==> src/rtl/hash_request_frontend.sv <==
// hash_request_frontend: buffers host hash-table requests in a FIFO and issues them under an outstanding-credit limit
// Ports:
//   clock, reset                       posedge clock, synchronous active-high reset
//   s_valid/s_ready, s_opcode/s_key/s_wr_data   host request handshake and payload
//   ht_input_valid, ht_opcode/ht_key/ht_wr_data registered issue strobe and payload to the hash table
//   ht_output_valid                    hash table response strobe, returns one credit
//   fifo_count, outstanding            FIFO occupancy and in-flight request count
//   credit_underflow                   sticky: response seen with nothing outstanding
module hash_request_frontend #(
  parameter int KEY_WIDTH = 32,
  parameter int VAL_WIDTH = 32,
  parameter int NUM_OPCODES = 16,
  parameter int FIFO_DEPTH = 16,
  parameter int MAX_OUTSTANDING = 64,
  localparam int OPCODE_WIDTH = $clog2(NUM_OPCODES),
  localparam int CW = $clog2(FIFO_DEPTH + 1),
  localparam int OW = $clog2(MAX_OUTSTANDING + 1)
) (
  input  logic                    clock,
  input  logic                    reset,
  input  logic                    s_valid,
  output logic                    s_ready,
  input  logic [OPCODE_WIDTH-1:0] s_opcode,
  input  logic [KEY_WIDTH-1:0]    s_key,
  input  logic [VAL_WIDTH-1:0]    s_wr_data,
  output logic                    ht_input_valid,
  output logic [OPCODE_WIDTH-1:0] ht_opcode,
  output logic [KEY_WIDTH-1:0]    ht_key,
  output logic [VAL_WIDTH-1:0]    ht_wr_data,
  input  logic                    ht_output_valid,
  output logic [CW-1:0]           fifo_count,
  output logic [OW-1:0]           outstanding,
  output logic                    credit_underflow
);
  localparam int PW = $clog2(FIFO_DEPTH);
  localparam int EW = OPCODE_WIDTH + KEY_WIDTH + VAL_WIDTH;
  logic [EW-1:0] mem [FIFO_DEPTH];
  logic [PW-1:0] wr_ptr, rd_ptr;
  logic push, issue, credit;
  assign s_ready = fifo_count < CW'(FIFO_DEPTH);
  assign push = s_valid && s_ready;
  assign issue = (fifo_count != '0) && (outstanding < OW'(MAX_OUTSTANDING));
  // a response only returns a credit if there is one to return (or one is taken this cycle)
  assign credit = ht_output_valid && (issue || outstanding != '0);
  always_ff @(posedge clock)
    if (push) mem[wr_ptr] <= {s_opcode, s_key, s_wr_data};
  always_ff @(posedge clock)
    if (reset) begin
      wr_ptr <= '0;
      rd_ptr <= '0;
      fifo_count <= '0;
      outstanding <= '0;
      credit_underflow <= 1'b0;
      ht_input_valid <= 1'b0;
      {ht_opcode, ht_key, ht_wr_data} <= '0;
    end else begin
      wr_ptr <= wr_ptr + PW'(push);
      rd_ptr <= rd_ptr + PW'(issue);
      fifo_count <= fifo_count + CW'(push) - CW'(issue);
      outstanding <= outstanding + OW'(issue) - OW'(credit);
      credit_underflow <= credit_underflow || (ht_output_valid && !credit);
      ht_input_valid <= issue;
      {ht_opcode, ht_key, ht_wr_data} <= issue ? mem[rd_ptr] : '0;
    end
endmodule

==> config.mk <==
export PLATFORM = asap7
export DESIGN_NAME = hash_request_frontend
export DESIGN_NICKNAME = d
export VERILOG_FILES = /design/src/rtl/hash_request_frontend.sv
export SDC_FILE = /design/constraint.sdc
export NUM_CORES = 1
export LEC_CHECK = 0
export ABC_AREA = 1
export BUFFER_PORTS_ARGS = -buffer_cell BUFx2_ASAP7_75t_R
export CAP_MARGIN = 25
export CORE_MARGIN = 1
export CORE_UTILIZATION = 35
export CORNER = BC
export DETAILED_ROUTE_END_ITERATION = 8
export MAX_ROUTING_LAYER = M5
export PLACE_DENSITY = 0.56
export SLEW_MARGIN = 20
export SYNTH_ARGS = -nofsm -noshare
export SYNTH_HDL_FRONTEND = slang
export SYNTH_SLANG_ARGS = --single-unit
==> constraint.sdc <==
# times in ps, capacitances in fF
create_clock -name clock -period 340 [get_ports clock]
set_clock_uncertainty 20 [all_clocks]
set_input_delay 17 -clock clock [delete_from_list [all_inputs] [get_ports clock]]
set_output_delay 17 -clock clock [all_outputs]
set_load 0.5 [all_outputs]
# Word-level counts from Yosys, hierarchy flattened
# Memories as Yosys holds them, arrays and structs flattened. A register that Yosys moved wholly into a read port is not among the register bits.
# Cells that the tools add are included.
[classes]
n_bitwise = 1
n_reduce_logical = 10
order_cmp = 2
muxes = 2
add_sub_neg = 6
[op_table]
columns = ["operator", "n"]
rows = [
  ["adder 4 x 1 -> 4 bit", 2],
  ["adder 7 x 1 -> 7 bit", 1],
  ["less-than comparator 7 bit, second input constant", 1],
  ["nonzero test 7 bit", 1],
  ["subtractor 7 x 1 -> 7 bit", 1],
  ["adder 5 x 1 -> 5 bit", 1],
  ["less-than comparator 5 bit, second input constant", 1],
  ["nonzero test 5 bit", 1],
  ["subtractor 5 x 1 -> 5 bit", 1],
  ["logical AND 1 bit", 4],
  ["logical OR 1 bit", 2],
  ["2-to-1 mux 1 bit", 2],
  ["OR reduction 2 bit", 1],
  ["logical NOT 1 bit", 1],
  ["NOT 1 bit", 1],
]
[word_totals]
ramBits = 1088
inputBits = 72
out_inout_bits = 83
register_bits = 22
n_memories = 1
[memory_table]
columns = ["memory", "depth", "width", "read_ports", "rd_ports_with_merged_regs", "write_ports", "line_no", "text"]
rows = [
  ["mem", 16, 68, 1, 1, 1, "37", "logic [EW-1:0] mem [FIFO_DEPTH];"],
]

# Logic depth before layout (Yosys ltp)
# Gate-level depths: netlist of run 1.
[depth]
depth_word = 7
ltp_mapped = 13

# Worst setup path before layout of run 1
# Ideal clock, no wire load.
[synth_path]
kind = "reg-to-reg"
from = "reg fifo_count[1]"
to = "reg outstanding[4]"
t_arrival_ps = 247.6
path_buffers = 0
path_stages_with_launch = 12
t_required_ps = 305.0
path_slack_ps = 57.4
period_less_slack_ps = 282.6
setup_ps = 15.0
path_cell_list = "DFFHQNx1 -> INVx8 -> NOR2x2 -> AOI21x1 -> NOR2x2 -> NAND2x2 -> AOI21x1 -> FAx1 -> INVx1 -> AO32x1 -> AOI21x1 -> OA21x2"
[synth_between]
elab_chain_len = 5
[synth_rtl]
columns = ["element", "line_no", "text"]
rows = [
  ["start: declaration", "31", "output logic [CW-1:0] fifo_count,"],
  ["start signal: assignment", "59", "fifo_count <= fifo_count + CW'(push) - CW'(issue);"],
  ["nonzero test 5 bit *", "42", "assign issue = (fifo_count != '0) && (outstanding < OW'(MAX_OUTSTANDING));"],
  ["logical AND 1 bit *", "42", ""],
  ["parallel branches: the longest is 2 deep, another holds adder 7 x 1 -> 7 bit", "-", ""],
  ["subtractor 7 x 1 -> 7 bit *", "60", "outstanding <= outstanding + OW'(issue) - OW'(credit);"],
  ["end signal: assignment", "60", ""],
  ["end: declaration", "32", "output logic [OW-1:0] outstanding,"],
]
# Every way passes the cells marked *.
# A chain may end at the register's enable or synchronous reset.

==> results of run 1 <==
[cells in the mapped netlist (all sizes together)]
library cell and count:
NOR3 4, OA211 43, AO221 48, XOR2 4, OA21 1031, NOR2 433, NAND3 5, AOI21 90
FA 2, AOI221 1, OR4 2, AND2 11, INV 483, BUF 534, DFFHQN 1178, AO21 1210
AOI22 26, OAI21 24, AND3 36, NAND2 929, AO32 1, XNOR2 2
[cells by family (layout without fill, tap and decap cells)]
group	count (synthesis)	count (layout)
AO/OA/AOI/OAI	2474	2474
XOR/XNOR	6	6
buffers and inverters	1017	1525
AND/OR/NAND/NOR	1420	1420
flip-flops	1178	1178
adder cells (fa/ha/maj)	2	2
[sequential cells by signal (all words and copies together) (netlist names)]
register          count
ht_wr_data           32
ht_key               32
fifo_count            5
ht_input_valid        1
mem                1088
wr_ptr                4
ht_opcode             4
credit_underflow      1
outstanding           7
rd_ptr                4
[layout by cell type (no fill, tap or decap), drive strengths merged]
cell type     n
NOR3          4
FA            2
AOI22        26
AOI21        90
NAND2       929
OAI21        24
INV         492
NAND3         5
BUF        1031
OR4           2
AOI221        1
AO221        48
NOR2        433
AND3         36
XOR2          4
OA211        43
DFFHQN     1178
AO21       1210
AND2         11
OA21       1031
XNOR2         2
CKINVDC       2
AO32          1
[cell type report]
type | instances | share of cell area (%)
Inverter | 483 | 2.51
Clock buffer | 95 | 3.71
Sequential cell | 1178 | 40.1
Clock inverter | 11 | 0.175
Timing Repair Buffer | 936 | 8.98
Multi-Input combinational cell | 3902 | 43.0
Tap cell | 433 | 1.47
[metal layers]
layer	track usage (%)	part of all wire, %	up-vias
M1	-	-	20900
M2	23.0	44	30500
M3	18.7	48	2046
M4	1.37	5.9	235
M5	1.06	1.6	0
M6	-	0	0
M7	-	0	-
[final timing paths]
kind	slack [ps]	cells past startpoint	end
hold reg to reg	24	2	mem[1][9]$_DFFE_PP_
hold / removal	13	8	mem[5][43]$_DFFE_PP_
setup reg to reg	26	6	ht_key[22]$_SDFF_PP0_
setup / recovery	26	6	ht_key[22]$_SDFF_PP0_
[repair_timing]
| item | CTS | global route |
|---|---|---|
| resized for setup | 0 | 0 |
| hold buffers | 556 | 0 |
| endpoints found under the hold margin | 1133 | 0 |
[worst max-delay path, delay by kind of cell, from the launching register on]
family	cells	cell delay, ps
compound gates	5	102
buf+inv	1	36
flops	1	68
[metrics by stage]
step	hold slack (ps)	worst slack (ps)	util, %
finish	12.7	25.7	39.0
global route	5.43	30.6	39.0
CTS	0.430	42.4	39.0
detailed placement	24.0	40.9	35.7
global placement	23.9	41.2	35.7
floorplan	1.87	57.4	-
[power groups by stage]
stage | Sequential, mW | Clock [mW] | Combinational, mW
detailed placement | 6.83 | 0 | 6.78
global route | 6.66 | 4.89 | 7.27
CTS | 6.65 | 4.75 | 6.96
finish | 6.63 | 4.71 | 6.95
global placement | 6.83 | 0 | 6.78
floorplan | 6.73 | 0 | 5.92
==> qor.csv, run 1 <==
stage;metric;value;unit
floorplan;Die W;49.0;µm
floorplan;core area;2190;µm²
final_layout;ant diodes;0;
route;final wirelength;18800;µm
worst_setup_path;Worst EP arrival;358;ps
power;Switching Fraction;31.1;%
cts;Max Root-Sink Buffers;3;
cts;TritonCTS clock tree;done;
route;M2 WL;8320;µm
cts;Worst-Skew Late Latency;82;ps
route;initial detailed-routing violation count;983;
synth;mean area per synthesized cell;0.127;µm²
route;M4 wire len;1110;µm
final_layout;NumNets Final;6635;
synth;post-synthesis sequential area ratio;44.4;%
power;maximum vdd drop;8.87;mV
cts;CTS Root Buffer Type;BUFx16f;
grt;first-pass GRT wire length;28100;µm
placed_design;placed cells;6376;
sta;count of final setup violators;0;
cts;Setup Fix Bufs, Post-CTS;0;
worst_setup_path;worst setup path category;register to register;
worst_setup_path;Setup crit start;rd_ptr[0]$_SDFF_PP0_;
route;M3 wire len;9060;µm
synth;synth unique cells;32;
power;clock power share;25.7;%
floorplan;die area;2400;µm²
sta;Max Freq;3.18;GHz
synth;adder-cell share of the synthesized area;0.0527;%
synth;xor/xnor cell area share of the yosys netlist;0.124;%
synth;simple-gate share of the synthesized area;16.3;%
synth;Synth area leader;DFFHQNx1;
synth;FF+latch count, synth;1178;
floorplan;Ports;155;
synth;Syn Nets;6171;
synth;top cells by area, synth;DFFHQNx1, AO21x1, OA21x2;
worst_setup_path;crit path capture type;register;
route;Routed WL per cell;2.67;µm
floorplan;Starting Density;35.3;%
power;Power per Cell Area;21400;nW/µm²
final_layout;FILL cells;10500;
cts;# H-tree levels;2;
synth;post-synth top area share;44.4;%
route;post-route ant nets;0;
sta;Final Hold Fails;0;
final_layout;Non-Filler Instances;7038;
placed_design;PortBufs;154;
worst_setup_path;CP max FO;58;
synth;Syn Inst Count;6097;
worst_setup_path;reg2reg start;rd_ptr[0]$_SDFF_PP0_;
worst_setup_path;Worst setup SP type;register;
sta;period utilisation layout;92.5;%
placed_design;post-DP HPWL;11300;µm
worst_setup_path;Critical Path Slowest Stage Cell;DFFHQNx3;
final_layout;fin area;856;µm²
synth;Post-Synthesis Cell Area;774;µm²
final_layout;register area;344;µm²
sta;setup TNS;0;ps
cts;clk slew on worst S/H paths;15;ps
power;Pint;12.6;mW
sta;Max-slew headroom;25.1;%
synth;post-synthesis compound-gate area fraction;31.1;%
route;drc violations;0;
power;Seq pwr share;36.3;%
synth;Ys Warns;1;
grt;vias in the first global route;48500;
grt;GRT Util Overall;11.8;%
power;Leakage;581;nW
hold_path;Hold Crit Class;primary input to register;
sta;RSZ-0062 raised after global routing;no;
worst_setup_path;Largest stage delay, worst path;68;ps
placed_design;GP Congestion;0.589;
power;Combinational Power Share;38.0;%
power;Psw;5.69;mW
floorplan;die height;49.0;µm
worst_setup_path;required time of the critical path;384;ps
route;DR vias/cell;7.64;
sta;Slew Limit Fails;0;
final_layout;share of layout cells above drive strength 1;32.9;%
worst_setup_path;CP dominant cell by count;AO21x1;
route;DR pass1 iterations;4;
hold_path;hold_sp;s_key[11];
final_layout;multi-input logic area;368;µm²
final_layout;area grow syn2layout;10.6;%
synth;main combinational cell family by area after synthesis;compound AO/OA/AOI/OAI gates;
grt;Congestion Overflow GR;0;
grt;largest net degree at the start of global routing;129;
placed_design;Post-DP Area;782;µm²
outcome;status;complete, no violations;
run;Max-cap violations;0;
power;Overall Power;18.3;mW
worst_setup_path;critical path cell sequence;BUFx3 > AO21x1 > AO21x1 > AO21x1 > AO21x1 > AOI21x1;
sta;Period minus WS final;314;ps
cts;CTS buffer count;60;
sta;Worst-Margin Slew;240;ps
cts;clk sink count;1178;
floorplan;row cnt;173;
route;via count;53700;
Power figures use the tool's default switching activity.
==> inputs of run 2 (changes only) <==
--- a/config.mk
+++ b/config.mk
@@ -13,7 +13,7 @@
 export CORNER = BC
 export DETAILED_ROUTE_END_ITERATION = 8
 export MAX_ROUTING_LAYER = M5
-export PLACE_DENSITY = 0.56
+export PLACE_DENSITY = 0.48
 export SLEW_MARGIN = 20
 export SYNTH_ARGS = -nofsm -noshare
 export SYNTH_HDL_FRONTEND = slang
==> run 2 against run 1 <==
Worst hold slack better by 2.3 ps. Critical path type unchanged. Critical endpoint is now ht_wr_data[3]$_SDFF_PP0_. Critical path depth increased by 2. Fmax is 1.6% lower. Core utilization increased by 0.21 points. Register-to-register slack worse by 5 ps. Combinational power increased by 2%. First-iteration DRC count is 12% lower.
==> qor.csv, run 2 (synthesis gave the netlist of run 1 again) <==
stage;metric;value;unit;change
outcome;status;complete, no violations;;unchanged
grt;grt M3 use;19.2;%;was 18.7%
placed_design;PortBufs;154;;unchanged
power;Psw;5.79;mW;was 5.69 mW
grt;busiest grt layer;M2;;unchanged
floorplan;core area;2190;µm²;unchanged
worst_setup_path;Worst setup SP type;register;;unchanged
grt;largest net degree at the start of global routing;68;;was 129
floorplan;row cnt;173;;unchanged
worst_setup_path;CP dominant cell by count;AO21x1;;unchanged
sta;RSZ-0062 raised after global routing;no;;unchanged
final_layout;FILL cells;10700;;was 10500
final_layout;Largest register FFs;1088;;unchanged
power;Switching Fraction;31.0;%;was 31.1%
final_layout;commonest non-fill, non-tap cell in the layout;AO21x1;;unchanged
worst_setup_path;Worst EP arrival;359;ps;was 358 ps
route;drc violations;0;;unchanged
worst_setup_path;crit path capture type;register;;unchanged
sta;Max-slew headroom;39.5;%;was 25.1%
hold_path;Hold Crit Class;primary input to register;;unchanged
power;maximum vdd drop;8.39;mV;was 8.87 mV
cts;Max Root-Sink Buffers;3;;unchanged
power;Power per Cell Area;21700;nW/µm²;was 21400 nW/µm²
route;DR pass1 iterations;4;;unchanged
cts;# H-tree levels;3;;was 2
cts;CTS buffer count;67;;was 60
cts;clk slew on worst S/H paths;20;ps;was 15 ps
final_layout;area grow syn2layout;11.2;%;was 10.6%
cts;TritonCTS clock tree;done;;unchanged
sta;Final Hold Fails;0;;unchanged
final_layout;register area;344;µm²;unchanged
power;Leakage;586;nW;was 581 nW
worst_setup_path;buffers and inverters on the worst path;3;;was 1
route;final wirelength;19800;µm;was 18800 µm
worst_setup_path;Largest stage delay, worst path;64;ps;was 68 ps
grt;fraction of M2 tracks used by global routing;24.7;%;was 23.0%
floorplan;Die W;49.0;µm;unchanged
grt;GRT Util Overall;12.5;%;was 11.8%
route;Routed WL per cell;2.81;µm;was 2.67 µm
worst_setup_path;Critical Path Slowest Stage Cell;DFFHQNx3;;unchanged
final_layout;multi-input logic area;368;µm²;unchanged
cts;clk sink count;1178;;unchanged
worst_setup_path;kind of cell adding the most delay to the critical path;buffers and inverters;;was compound AO/OA/AOI/OAI gates
sta;period utilisation layout;94.0;%;was 92.5%
sta;Slew Limit Fails;0;;unchanged
placed_design;GP Congestion;0.585;;was 0.589
floorplan;die area;2400;µm²;unchanged
power;Seq pwr share;35.5;%;was 36.3%
grt;vias in the first global route;48100;;was 48500
route;post-route ant nets;0;;unchanged
power;Combinational Power Share;37.8;%;was 38.0%
worst_setup_path;required time of the critical path;379;ps;was 384 ps
power;Overall Power;18.7;mW;was 18.3 mW
floorplan;Ports;155;;unchanged
final_layout;most frequent cells in the layout;AO21x1, DFFHQNx1, OA21x2;;unchanged
worst_setup_path;CP max FO;33;;was 58
floorplan;Starting Density;35.3;%;unchanged
route;via count;53700;;about the same
cts;Worst-Skew Late Latency;80;ps;was 82 ps
power;Pint;12.9;mW;was 12.6 mW
sta;Worst-Margin Slew;193;ps;was 240 ps
grt;M4 capacity usage during global routing;1.57;%;was 1.37%
worst_setup_path;critical path cell sequence;INVx6 > BUFx6f > BUFx3 > AO21x1 > AO21x1 > AO21x1 > AO21x1 > AOI21x1;;was BUFx3 > AO21x1 > AO21x1 > AO21x1 > AO21x1 > AOI21x1
power;clock power share;26.8;%;was 25.7%
final_layout;Largest Register;mem;;unchanged
cts;CTS Root Buffer Type;BUFx16f;;unchanged
final_layout;share of layout cells above drive strength 1;33.0;%;was 32.9%
sta;count of final setup violators;0;;unchanged
grt;Congestion Overflow GR;0;;unchanged
sta;Max Freq;3.13;GHz;was 3.18 GHz
final_layout;NumNets Final;6645;;was 6635
final_layout;ant diodes;0;;unchanged
placed_design;post-DP HPWL;11600;µm;was 11300 µm
grt;first-pass GRT wire length;29100;µm;was 28100 µm
route;DR vias/cell;7.61;;was 7.64
sta;setup TNS;0;ps;unchanged
run;Max-cap violations;0;;unchanged
sta;Period minus WS final;320;ps;was 314 ps
worst_setup_path;worst setup path category;register to register;;unchanged
floorplan;die height;49.0;µm;unchanged
route;initial detailed-routing violation count;868;;was 983
## run 2: cell types whose count changed in the layout (fill, tap and decap cells not counted), sizes merged
cell  before   now
BUF     1031  1044
INV      492   493
## run 2: repair_timing
| action | CTS | global route |
|---|---|---|
| resized for setup | 0 | 0 |
| setup buffers | 0 | 0 |
| endpoints found under the hold margin | 1141 | 0 |
| hold buffers | 558 | 0 |
## run 2: worst min-delay path, cell delays in order
cell and delay [ps]:
BUFx2 11, BUFx2 13, BUFx2 14, BUFx2 13, BUFx2 12, BUFx2 22, OA21x2 20
## run 2: power by group through the flow
stage | Combinational (mW) | Sequential [mW] | Clock [mW]
after floorplan | 5.92 | 6.73 | 0
after global placement | 6.90 | 6.82 | 0
after detailed placement | 6.89 | 6.81 | 0
after CTS | 7.08 | 6.64 | 5.06
after global routing | 7.39 | 6.65 | 5.21
final | 7.06 | 6.62 | 5.00
## run 2: area by class of cell
class / instances / share of cell area (%)
clock buffer: 105 / 4.04
inverter: 483 / 2.50
sequential: 1178 / 39.9
timing repair buffer: 939 / 9.11
clock inverter: 12 / 0.186
multi-input combinational: 3902 / 42.8
tap: 433 / 1.47
## run 2: metrics by stage
stage	hold WS [ps]	area [µm²]	worst slack (ps)	util [%]	cells
finish	15.0	861	20.5	39.2	7052
global placement	24.0	784	47.1	35.7	6377
detailed placement	24.0	784	50.9	35.7	6377
floorplan	1.87	774	57.4	-	6097
global route	6.44	861	15.6	39.2	7052
CTS	0.204	861	48.8	39.2	7052
## run 2: worst paths after layout
check,slack [ps],startpoint,depth (start not counted),endpoint
hold / removal,15,s_wr_data[4],7,mem[12][4]$_DFFE_PP_
setup reg to reg,20,rd_ptr[0]$_SDFF_PP0_,8,ht_wr_data[3]$_SDFF_PP0_
hold reg to reg,24,mem[9][32]$_DFFE_PP_,2,mem[9][32]$_DFFE_PP_
setup / recovery,20,rd_ptr[0]$_SDFF_PP0_,8,ht_wr_data[3]$_SDFF_PP0_
## run 2: layer usage
layer,vias up,routed length (µm)
M1,21000,-
M2,30700,9110
M3,1798,9410
M4,208,1050
M5,0,242
M6,0,0
M7,-,0
==> inputs of run 3 (changes only) <==
--- a/config.mk
+++ b/config.mk
@@ -14,6 +14,7 @@
 export DETAILED_ROUTE_END_ITERATION = 8
 export MAX_ROUTING_LAYER = M5
 export PLACE_DENSITY = 0.48
+export SETUP_SLACK_MARGIN = 50.0
 export SLEW_MARGIN = 20
 export SYNTH_ARGS = -nofsm -noshare
 export SYNTH_HDL_FRONTEND = slang
==> run 3 against run 2 <==
Sequential power hardly changed. Critical path type unchanged. Cell count fell by 0.27%. Worst hold slack lost 0.45 ps. Count of clock-buffer cells in the layout is the same. Wire length grew 1.4%.
==> qor.csv, run 3 (synthesis gave the netlist of run 1 again) <==
stage;metric;value;unit;change
cts;clk sink count;1178;;unchanged
cts;TritonCTS clock tree;done;;unchanged
placed_design;Post-DP Area;784;µm²;unchanged
route;M2 WL;9260;µm;was 9110 µm
route;DR pass1 iterations;4;;unchanged
route;initial detailed-routing violation count;807;;was 868
final_layout;commonest non-fill, non-tap cell in the layout;AO21x1;;unchanged
sta;RSZ-0062 raised after global routing;yes;;was no
route;drc violations;0;;unchanged
cts;clk slew on worst S/H paths;18;ps;was 20 ps
worst_setup_path;Critical Path Slowest Stage Cell;DFFHQNx3;;unchanged
final_layout;FILL cells;10700;;about the same
sta;Max-slew headroom;36.8;%;was 39.5%
grt;Congestion Overflow GR;0;;unchanged
worst_setup_path;Worst setup SP type;register;;unchanged
worst_setup_path;crit path capture type;register;;unchanged
floorplan;Die W;49.0;µm;unchanged
final_layout;NumNets Final;6626;;was 6645
worst_setup_path;Worst EP arrival;337;ps;was 359 ps
final_layout;area grow syn2layout;11.4;%;was 11.2%
worst_setup_path;required time of the critical path;379;ps;about the same
final_layout;Largest register FFs;1088;;unchanged
route;M4 wire len;1080;µm;was 1050 µm
route;DR vias/cell;7.64;;was 7.61
worst_setup_path;CP max FO;37;;was 33
placed_design;post-DP HPWL;11600;µm;unchanged
sta;Worst-Margin Slew;202;ps;was 193 ps
final_layout;Non-Filler Instances;7033;;was 7052
outcome;status;complete, no violations;;unchanged
route;final wirelength;20100;µm;was 19800 µm
cts;# H-tree levels;3;;unchanged
floorplan;die area;2400;µm²;unchanged
final_layout;fin area;863;µm²;was 861 µm²
sta;Slew Limit Fails;0;;unchanged
sta;count of final setup violators;0;;unchanged
power;Power per Cell Area;22000;nW/µm²;was 21700 nW/µm²
cts;CTS buffer count;67;;unchanged
grt;first-pass GRT wire length;29000;µm;was 29100 µm
power;maximum vdd drop;8.41;mV;was 8.39 mV
cts;CTS Root Buffer Type;BUFx16f;;unchanged
placed_design;GP Congestion;0.585;;unchanged
hold_path;Hold Crit Class;primary input to register;;unchanged
run;Max-cap violations;0;;unchanged
floorplan;Ports;155;;unchanged
grt;vias in the first global route;47700;;was 48100
placed_design;PortBufs;154;;unchanged
power;Leakage;588;nW;was 586 nW
cts;Max Root-Sink Buffers;3;;unchanged
grt;GRT Util Overall;12.4;%;was 12.5%
sta;Max Freq;3.36;GHz;was 3.13 GHz
grt;largest net degree at the start of global routing;68;;unchanged
worst_setup_path;Largest stage delay, worst path;65;ps;was 64 ps
placed_design;post-place setup slack;50.9;ps;unchanged
worst_setup_path;worst setup path category;register to register;;unchanged
sta;worst setup margin;42.8;ps;was 20.5 ps
final_layout;most frequent cells in the layout;AO21x1, DFFHQNx1, OA21x2;;unchanged
sta;final hold slack;14.5;ps;was 15.0 ps
route;Routed WL per cell;2.86;µm;was 2.81 µm
floorplan;die height;49.0;µm;unchanged
sta;setup TNS;0;ps;unchanged
route;post-route ant nets;0;;unchanged
final_layout;ant diodes;0;;unchanged
placed_design;placed cells;6377;;unchanged
sta;period utilisation layout;87.4;%;was 94.0%
floorplan;core area;2190;µm²;unchanged
floorplan;row cnt;173;;unchanged
route;M3 wire len;9520;µm;was 9410 µm
sta;Period minus WS final;297;ps;was 320 ps
final_layout;share of layout cells above drive strength 1;32.9;%;was 33.0%
worst_setup_path;critical path cell sequence;INVx11 > BUFx12f > BUFx3 > OA21x2 > OA21x2 > NOR2x1 > AO21x1 > AO21x1 > AOI21x1;;was INVx6 > BUFx6f > BUFx3 > AO21x1 > AO21x1 > AO21x1 > AO21x1 > AOI21x1
floorplan;Starting Density;35.3;%;unchanged
route;via count;53700;;about the same
final_layout;Largest Register;mem;;unchanged
sta;Final Hold Fails;0;;unchanged
cts;Worst-Skew Late Latency;80;ps;about the same
run 3: cell types whose count changed in the layout (fill, tap and decap cells not counted), sizes merged:
cell / previous run / this run
BUF: 1044 / 1025
run 3: final timing paths:
path                         from                  endpoint  slack [ps]  cells past startpoint
min reg2reg  mem[9][32]$_DFFE_PP_      mem[9][32]$_DFFE_PP_          24                      2
max          rd_ptr[0]$_SDFF_PP0_  ht_wr_data[3]$_SDFF_PP0_          43                      9
max reg2reg  rd_ptr[0]$_SDFF_PP0_  ht_wr_data[3]$_SDFF_PP0_          43                      9
min                  s_wr_data[4]       mem[5][4]$_DFFE_PP_          15                      7
run 3: cell type report:
| type | instances | area (µm²) | share of cell area (%) |
|---|---|---|---|
| Clock buffer | 105 | 34.8 | 4.03 |
| Clock inverter | 12 | 1.60 | 0.186 |
| Inverter | 483 | 21.6 | 2.50 |
| Multi-Input combinational cell | 3902 | 368 | 42.7 |
| Sequential cell | 1178 | 344 | 39.8 |
| Tap cell | 433 | 12.6 | 1.46 |
| Timing Repair Buffer | 920 | 80.1 | 9.28 |
run 3: metal layers:
layer  GRT usage (%)  part of all wire (%)  vias up
M1                 -                     -    20900
M2              24.6                    46    30800
M3              19.1                    47     1827
M4              1.59                   5.4      202
M5              1.14                   1.2        0
M6                 -                     0        0
M7                 -                     0        -
run 3: critical path, delay by kind of cell, from the launching register on:
family,cells,cell delay (ps)
DFF,1,65
AOI/OAI and AO/OA,5,82
and+or+nand+nor,1,9
buffers and inverters,3,63
run 3: repair_timing:
| action | 4_1_cts | 5_1_grt |
|---|---|---|
| pin swaps | 0 | 8 |
| resized for setup | 1 | 42 |
| hold endpoints to repair | 1141 | 0 |
| hold buffers | 498 | 0 |
| gates cloned | 0 | 11 |
| endpoints found under the setup margin | 5 | 98 |
| setup buffers | 0 | 30 |
run 3: where the power goes:
part | internal, mW | switching (mW)
Clock | 3.03 | 1.97
Combinational | 3.78 | 3.55
Sequential | 6.27 | 0.351
Total | 13.1 | 5.88
run 3: stage by stage:
| step | utilization, % | power (mW) |
|---|---|---|
| floorplan | - | 12.7 |
| finish | 39.3 | 19.0 |
| detailed placement | 35.7 | 13.7 |
| CTS | 39.0 | 18.8 |
| global placement | 35.7 | 13.7 |
| global route | 39.3 | 19.5 |
